File: src/rtl/pc_next_ctrl.sv
// Next-PC controller: selects the next program counter source, defers a
// redirect that resolves while fetch is busy or stalled, and tracks a sticky
// halt plus a saturating count of applied redirects.
module pc_next_ctrl #(
  parameter int unsigned CNT_W = 16
) (
  input  logic             CLK,
  input  logic             RST,
  input  logic [31:0]      pc,
  input  logic             ihit,
  input  logic             stall,
  input  logic             jmp_req,
  input  logic             jr_req,
  input  logic             br_taken,
  input  logic [25:0]      jaddr,
  input  logic [15:0]      imm16,
  input  logic [31:0]      rdat1_in,
  input  logic             halt_in,
  output logic             updatePC,
  output logic [1:0]       pcSel,
  output logic [31:0]      npc,
  output logic [31:0]      jump,
  output logic [31:0]      rdat1,
  output logic             halted,
  output logic [CNT_W-1:0] redirect_cnt
);

  localparam int unsigned XLEN = 32;

  typedef enum logic [1:0] {
    S_RUN  = 2'b00,
    S_HOLD = 2'b01,
    S_HALT = 2'b10
  } state_e;

  localparam logic [1:0] SEL_NPC  = 2'b00;
  localparam logic [1:0] SEL_JUMP = 2'b01;
  localparam logic [1:0] SEL_RDAT = 2'b10;

  state_e           state_q, state_d;
  logic [XLEN-1:0]  pend_q, pend_d;
  logic             halted_q, halted_d;
  logic [CNT_W-1:0] cnt_q, cnt_d;

  logic [XLEN-1:0]  npc_w, jtgt_w, btgt_w, req_tgt_w, jump_w;
  logic             upd_w, go_w, req_any_w;
  logic [1:0]       sel_w;

  // Target arithmetic shared by the immediate and deferred redirect paths
  always_comb begin
    npc_w     = pc + XLEN'(4);
    jtgt_w    = {npc_w[31:28], jaddr, 2'b00};
    btgt_w    = npc_w + {{14{imm16[15]}}, imm16, 2'b00};
    req_any_w = jr_req | jmp_req | br_taken;
    go_w      = ihit & ~stall;
    if (jr_req)       req_tgt_w = rdat1_in;
    else if (jmp_req) req_tgt_w = jtgt_w;
    else              req_tgt_w = btgt_w;
  end

  // Next-state and output decode; RST forces the PC load off
  always_comb begin
    state_d  = state_q;
    pend_d   = pend_q;
    halted_d = halted_q;
    upd_w    = 1'b0;
    sel_w    = SEL_NPC;
    jump_w   = jmp_req ? jtgt_w : btgt_w;
    unique case (state_q)
      S_RUN: begin
        if (halt_in) begin
          state_d  = S_HALT;
          halted_d = 1'b1;
        end else if (go_w) begin
          upd_w = 1'b1;
          if (jr_req)                   sel_w = SEL_RDAT;
          else if (jmp_req || br_taken) sel_w = SEL_JUMP;
          else                          sel_w = SEL_NPC;
        end else if (req_any_w) begin
          pend_d  = req_tgt_w;
          state_d = S_HOLD;
        end
      end
      S_HOLD: begin
        sel_w  = SEL_JUMP;
        jump_w = pend_q;
        if (halt_in) begin
          pend_d   = '0;
          state_d  = S_HALT;
          halted_d = 1'b1;
        end else if (go_w) begin
          upd_w   = 1'b1;
          state_d = S_RUN;
        end
      end
      S_HALT: begin
        jump_w = '0;
      end
      default: begin
        state_d = S_RUN;
      end
    endcase
    if (RST) begin
      upd_w = 1'b0;
      sel_w = SEL_NPC;
    end
  end

  // Saturating count of cycles that load a non-sequential PC
  always_comb begin
    cnt_d = cnt_q;
    if (upd_w && (sel_w != SEL_NPC) && (cnt_q != {CNT_W{1'b1}})) begin
      cnt_d = cnt_q + CNT_W'(1);
    end
  end

  // State, pending target, halt flag and counter registers
  always_ff @(posedge CLK) begin
    if (RST) begin
      state_q  <= S_RUN;
      pend_q   <= '0;
      halted_q <= 1'b0;
      cnt_q    <= '0;
    end else begin
      state_q  <= state_d;
      pend_q   <= pend_d;
      halted_q <= halted_d;
      cnt_q    <= cnt_d;
    end
  end

  assign updatePC     = upd_w;
  assign pcSel        = sel_w;
  assign npc          = npc_w;
  assign jump         = jump_w;
  assign rdat1        = rdat1_in;
  assign halted       = halted_q;
  assign redirect_cnt = cnt_q;

endmodule

File: config.mk
export PLATFORM = asap7
export DESIGN_NAME = pc_next_ctrl
export DESIGN_NICKNAME = d
export VERILOG_FILES = /design/src/rtl/pc_next_ctrl.sv
export SDC_FILE = /design/constraint.sdc
export NUM_CORES = 1
export LEC_CHECK = 0
export BUFFER_PORTS_ARGS = -buffer_cell BUFx2_ASAP7_75t_R
export CAP_MARGIN = 20
export CORE_MARGIN = 3
export CORE_UTILIZATION = 40
export CORNER = BC
export DETAILED_ROUTE_END_ITERATION = 8
export SETUP_SLACK_MARGIN = 20.0
export SLEW_MARGIN = 20
export SYNTH_ARGS = -nofsm -noshare
export SYNTH_HDL_FRONTEND = slang
export SYNTH_SLANG_ARGS = --single-unit
File: constraint.sdc
# times in ps, capacitances in fF
create_clock -name CLK -period 493 [get_ports CLK]
set_input_delay 49.3 -clock CLK [delete_from_list [all_inputs] [get_ports CLK]]
set_output_delay 49.3 -clock CLK [all_outputs]
set_load 5 [all_outputs]
==> results.ini, run 1 <==
[global_route]
number_of_global_route_vias_before_repair=8466
grt_use_m3_pct=13.3
grt_util_m2_pct=17.1
grt_start_max_net_pins=46
global_route.peak_usage_layer=M2
globalRouteOverflowTotal=0
grt_first_pass_wirelength_um=4980
grt_use_total_pct=7.77
globalRoutem4Util_pct=3.95

[clock_tree]
h-tree-depth=2
cts_sinks=51
worstSkewPairLatency_ps=45
clock-root-buffer=BUFx4
ctsLongestPathBuffers=2
numCtsBuffers=5
clkTransAtPathRegs_ps=23
cts_tree=done

[synth]
post-synth-top-area-cell=DFFHQNx1
synthFlopType=DFFHQNx1
ys_top_cells_by_count=AO21x1 (90), BUFx2 (87), NAND2x1 (80), INVx1 (75), AND2x2 (71)
asyncSetResetFlopFracSynth_pct=0
synth.yosys.warnings=1
netlist-cell-type-count=50
syn-mean-instance-area_um2=0.111
post_synth_inst_count=958
area_of_the_mapped_netlist_um2=106
synth.yosys.seq_area_share_pct=14.0
synthTopCellsByArea=DFFHQNx1 (14%), AO21x1 (7.4%), NAND2x1 (6.6%)
yosysTopAreaCellShare_pct=14.0
synth_fp_nets=1074
post-synth-top-count-cell=AO21x1
synth.ff_latch_count=51

[finish]
syn_to_final_growth_pct=14.8
diodes=0
final_layout_size_suffix_gt1_share_pct=50.0
post_layout_nonfiller_instances=1239
nets=1236

[routing]
finalWirelength_um=3430
post-route-drc-count=0
final_antenna_net_count=0
route.vias.total=9502
drt_pass1_iterations=4
routed_wire_length_per_instance_um=2.76
via_per_inst=7.67
initialDrtViolationCount=190

[worst_setup_path]
timing.critical_path.slowest_stage_cell=AND5x1
required_worst_endpoint_ps=444
worst_setup_path_end_kind=output port
crit_chain=BUFx2 -> AND5x1 -> BUFx3 -> AND3x4 -> XNOR2x2 -> XOR2x2 -> AND4x1 -> OA21x2 -> OR2x2 -> AO22x1 -> AO32x1 -> XNOR2x2 -> OA211x2 -> OAI22x1 -> BUFx2
worstSetupPathType=in2out
cp.arrival_ps=414
setup.worst_path.start_class=input port
critical_path.max_stage_delay_ps=48
path_max_fanout=6

[placement]
detailed_place_hpwl_um=2830
post-place-cells=1225
place_congestion=0.569
port_buffers=229

[floorplanning]
floorplan.core_area_um2=259
boundaryPins=230
die-area_um2=497
die_height_um=22.3
initial_core_util_pct=41.0
floorplan.rows=59
dieWidth_um=22.3

[sta]
rsz0062_at_grt=no
fin_crit_ps=464
final_max_slew_viol_count=0
finalClockSkew_ps=2.84
final.setup.tns_ps=0
maxClockFrequency_mhz=2160
relative_slew_slack_pct=50.6
timing_hold_violations_final=0
tightestPinTransition_ps=158
setup_violations=0
min_period_over_period_pct=94.1

[power_and_ir_drop]
p_per_area_nw_per_um2=5260
vdd_drop_max_v=0.00254
power_leakage_nw=81.0

[run]
timing.max_cap.violations=0

[outcome]
outcome=completed

[hold_path]
worstHoldPathType=in2reg

==> flip-flops by register name, summed over array words and instances, names as in the netlist <==
name and count:
halted 1, redirect_cnt 16, state_q 2, pend_q 32
==> stage by stage <==
| stage | power (mW) | setup WS (ps) | util (%) | instance area (um2) | hold slack, ps |
|---|---|---|---|---|---|
| floorplan | 0.473 | 50.2 | - | 106 | 33.9 |
| global placement | 0.550 | 22.5 | 46.5 | 120 | 35.1 |
| detailed placement | 0.551 | 19.6 | 46.5 | 120 | 35.4 |
| CTS | 0.644 | 23.6 | 46.9 | 121 | 19.0 |
| global route | 0.663 | 21.7 | 47.1 | 122 | 19.7 |
| finish | 0.641 | 29.3 | 47.1 | 122 | 21.1 |
==> routing by layer <==
layer / routed length (um) / share of wire, % / up-vias
M2: 1300 / 38 / 5102
M4: 423 / 12 / 142
M6: 0 / 0 / 0
M1: - / - / 3704
M5: 272 / 7.9 / 0
M3: 1430 / 42 / 554
M7: 0 / 0 / -
==> kinds of logic (layout without fill, tap and decap cells) <==
family	Yosys count	after routing	share of synthesized area, %
simple gates	365	366	32.3
compound gates	291	291	31.6
buf+inv	170	332	9.97
xor+xnor	68	68	10.4
flops	51	51	14.0
fa+ha+maj	13	13	1.74
==> layout by cell type (no fill, tap or decap), types with 3 or more instances in the layout <==
cell type / count
AND3x2: 3
XNOR2x1: 3
AO32x1: 20
XOR2x2: 23
BUFx4: 5
AND3x1: 58
OAI21x1: 19
AO21x1: 90
OA211x2: 47
AOI211x1: 4
NOR2x1: 22
OR5x1: 7
NAND3x1: 7
NAND2x1: 80
AO211x2: 5
AO221x1: 6
DFFHQNx1: 50
BUFx2: 228
AO22x1: 4
OR2x2: 33
BUFx3: 20
AND4x1: 27
OA21x2: 46
OAI22x1: 14
AO21x2: 3
AO31x2: 8
AOI21x1: 14
INVx1: 75
OR3x1: 25
XNOR2x2: 39
AND5x1: 11
MAJx2: 11
OR4x1: 14
XOR2x1: 3
AND2x2: 71
AOI22x1: 4
==> worst paths after layout <==
path / from / to / slack, ps / depth (start not counted)
hold / removal: RST / halted$_SDFFE_PP0P_ / 21 / 2
hold reg to reg: pend_q[27]$_SDFFE_PP0P_ / pend_q[27]$_SDFFE_PP0P_ / 36 / 1
setup / recovery: pc[3] / jump[26] / 29 / 15
setup reg to reg: state_q[1]$_SDFFE_PP0P_ / redirect_cnt[13]$_SDFFE_PP0P_ / 202 / 9
==> worst max-delay path: cells and delay by family <==
kind	cells	cell delay (ps)
AND/OR/NAND/NOR	4	108
buffers and inverters	3	63
XOR/XNOR	3	94
AO/OA/AOI/OAI	5	94
==> power by group <==
group          switching, mW  internal (mW)
sequential           0.00796          0.167
clock                 0.0556         0.0411
combinational          0.199          0.171
total                  0.263          0.378
==> cell type report <==
class	instances	area [um2]
clock inverters	2	0.175
fillers	1554	137
well taps	118	3.44
repair buffers	248	18.4
multi-input cells	738	80.9
flip-flops and latches	51	14.9
inverters	76	3.34
clock buffers	6	0.744
==> what timing repair did <==
action,4_1_cts,5_1_grt
endpoints found under the setup margin,1,4
pin swaps,0,2
cloned,0,1
hold buffers,0,0
setup buffers,3,2
gates resized for setup,0,2
Note: power is estimated with default switching activity, not from simulation.
==> inputs of run 2 (changes only) <==
Settings changed: CORE_ASPECT_RATIO set to 0.5.
==> results.ini, run 2 (synthesis results as in run 1) <==
[finish]
post_layout_nonfiller_instances=1200  ; -3.1%
syn_to_final_growth_pct=14.5
diodes=0  ; unchanged
mostFrequentLayoutCell=BUFx2
final_layout_size_suffix_gt1_share_pct=49.9  ; about the same
largest_register_ffs=32  ; unchanged
leading_cell_types_in_the_layout_fill_and_taps_excluded=BUFx2 (229), AO21x1 (90), NAND2x1 (80)
stdcell_area_um2=122  ; -0.24%
largest_register=pend_q
nets=1233  ; -0.24%
postLayoutCoreUtil_pct=47.7  ; +0.68 points
filler_cell_count=1388  ; -11%

[placement]
detailed_place.area_um2=119  ; -1.1%
place_congestion=0.574  ; +0.79%
port_buffers=229  ; unchanged
detailed_place_hpwl_um=2860  ; +1.2%
post-place-cells=1186  ; -3.2%

[power_and_ir_drop]
internal_power_uw=441  ; +16%
power_leakage_nw=82.0  ; +1.2%
power.combinational.fraction_pct=52.4  ; -5.3 points
totalPowerFinal_uw=712  ; +11%
pwr-share-seq_pct=24.7  ; -2.5 points
p_per_area_nw_per_um2=5850  ; +11%
power.clock.fraction_pct=23.0  ; +7.9 points
vdd_drop_max_v=0.00330  ; +30%
power_switching_share_pct=38.1  ; -2.9 points
net-switching-power_uw=271  ; +3.0%

[clock_tree]
cts_sinks=51  ; unchanged
worstSkewPairLatency_ps=39  ; -6 ps
clkTransAtPathRegs_ps=15  ; -7 ps
h-tree-depth=2  ; unchanged
numCtsBuffers=5  ; unchanged
cts_tree=done
clock-root-buffer=BUFx8
ctsLongestPathBuffers=2  ; unchanged
cts_hold_buffers=0  ; unchanged

[worst_setup_path]
critical_path.max_stage_delay_ps=41  ; -7 ps
cp_capture_point=jump[25]
timing.critical_path.slowest_stage_cell=AND5x2
worst_setup_path_end_kind=output port
worstSetupPathType=in2out
worst_r2r_path_depth=9  ; unchanged
path_max_fanout=12  ; +6
cp.arrival_ps=416  ; about the same
crit-reg2reg-capture=redirect_cnt[13]$_SDFFE_PP0P_
timing.critical_path.max_delay_family=simple AND/OR/NAND/NOR gates
timing.critical_path.buf_inv=3  ; unchanged
rrSetupSlack_ps=204  ; +2 ps
setup.worst_path.start_class=input port
cp_num_cells=15  ; unchanged
crit_path_frequent_cell=BUFx2
crit_chain=BUFx2 -> AND5x2 -> BUFx6f -> AND3x2 -> XOR2x2 -> XOR2x1 -> AND5x1 -> NAND3x1 -> AO21x2 -> NAND2x2 -> AO32x1 -> XNOR2x2 -> OA211x2 -> OR3x1 -> BUFx2
r2r-start=state_q[1]$_SDFFE_PP0P_
required_worst_endpoint_ps=444  ; about the same
setup.worst_path.start=pc[2]

[sta]
maxClockFrequency_mhz=2150  ; -0.26%
fin_crit_ps=465  ; +1.20 ps
timing_hold_violations_final=0  ; unchanged
min_period_over_period_pct=94.3  ; +0.24 points
rsz0062_at_grt=no
relative_slew_slack_pct=46.5  ; -4.1 points
final_max_slew_viol_count=0  ; unchanged
finalClockSkew_ps=2.35  ; -0.499 ps
final.setup.tns_ps=0  ; unchanged
setup_violations=0  ; unchanged
tightestPinTransition_ps=171  ; +13.2 ps

[global_route]
number_of_global_route_vias_before_repair=8632  ; +2.0%
globalRouteOverflowTotal=0  ; unchanged
grt_start_max_net_pins=46  ; unchanged
grt_first_pass_wirelength_um=4950  ; -0.60%
grt_use_total_pct=7.70  ; -0.069 points

[routing]
routed_wire_length_per_instance_um=2.89  ; +4.4%
route.vias.total=9705  ; +2.1%
post-route-drc-count=0  ; unchanged
initialDrtViolationCount=307  ; +62%
final_antenna_net_count=0  ; unchanged
drt_pass1_iterations=4  ; unchanged
finalWirelength_um=3460  ; +1.1%
via_per_inst=8.09  ; +5.5%

[floorplanning]
floorplan.rows=41  ; -31%
dieWidth_um=29.0  ; +30%
die-area_um2=509  ; +2.4%
floorplan.core_area_um2=255  ; -1.6%
die_height_um=17.5  ; -21%
initial_core_util_pct=41.7  ; +0.69 points
boundaryPins=230  ; unchanged

[run]
timing.max_cap.violations=0  ; unchanged

[outcome]
outcome=completed

[hold_path]
worstHoldPathType=in2reg

run 2: cell types whose count changed in the layout (fill, tap and decap cells not counted), sizes merged:
| cell | previous run | this run |
|---|---|---|
| BUF | 254 | 253 |
| INV | 78 | 77 |
| AND5 | 12 | 11 |
run 2: per-layer routing:
metal / track usage [%] / routed length (um)
M6: 0 / 0
M4: 1.94 / 277
M2: 16.2 / 1250
M7: 0 / 0
M5: 5.01 / 409
M3: 14.6 / 1520
run 2: power by group through the flow:
stage / Clock [mW] / Combinational (mW) / Sequential, mW
after detailed placement: 0 / 0.371 / 0.181
after floorplan: 0 / 0.296 / 0.178
after global routing: 0.168 / 0.387 / 0.176
after global placement: 0 / 0.370 / 0.181
after CTS: 0.164 / 0.372 / 0.176
final: 0.163 / 0.373 / 0.176
run 2: worst min-delay path by stage:
stage / from / endpoint / slack (ps) / cells past startpoint
detailed placement: pend_q[11]$_SDFFE_PP0P_ / pend_q[11]$_SDFFE_PP0P_ / 35 / 1
floorplan: pend_q[11]$_SDFFE_PP0P_ / pend_q[11]$_SDFFE_PP0P_ / 34 / 1
global route: rdat1_in[27] / pend_q[27]$_SDFFE_PP0P_ / 27 / 3
global placement: pend_q[11]$_SDFFE_PP0P_ / pend_q[11]$_SDFFE_PP0P_ / 35 / 1
CTS: RST / halted$_SDFFE_PP0P_ / 26 / 2
finish: RST / halted$_SDFFE_PP0P_ / 27 / 2
run 2: worst register-to-register path: cells and delay by family, from the launching register on:
kind | cells | stage delay, ps
flip-flops | 1 | 85
AO/OA/AOI/OAI | 2 | 43
AND/OR/NAND/NOR | 5 | 141
buffers and inverters | 2 | 14
run 2: cell type report:
class / count / area, um2 / share of cell area (%)
inverter: 76 / 3.34 / 2.75
sequential: 51 / 14.9 / 12.2
multi-input combinational: 737 / 80.8 / 66.5
clock inverter: 1 / 0.117 / 0.0959
tap: 82 / 2.39 / 1.97
timing repair buffer: 246 / 18.3 / 15.0
clock buffer: 7 / 1.75 / 1.44
run 2: metrics by stage:
stage	hold WS, ps	worst slack (ps)
global placement	34.9	22.8
finish	26.8	28.1
detailed placement	35.4	20.0
CTS	26.0	23.7
floorplan	33.9	50.2
global route	26.6	20.2
run 2: what timing repair did:
item,CTS,global route
resized for setup,0,1
cloned,0,0
setup buffers,3,3
endpoints found under the setup margin,1,5
pin swaps,0,2
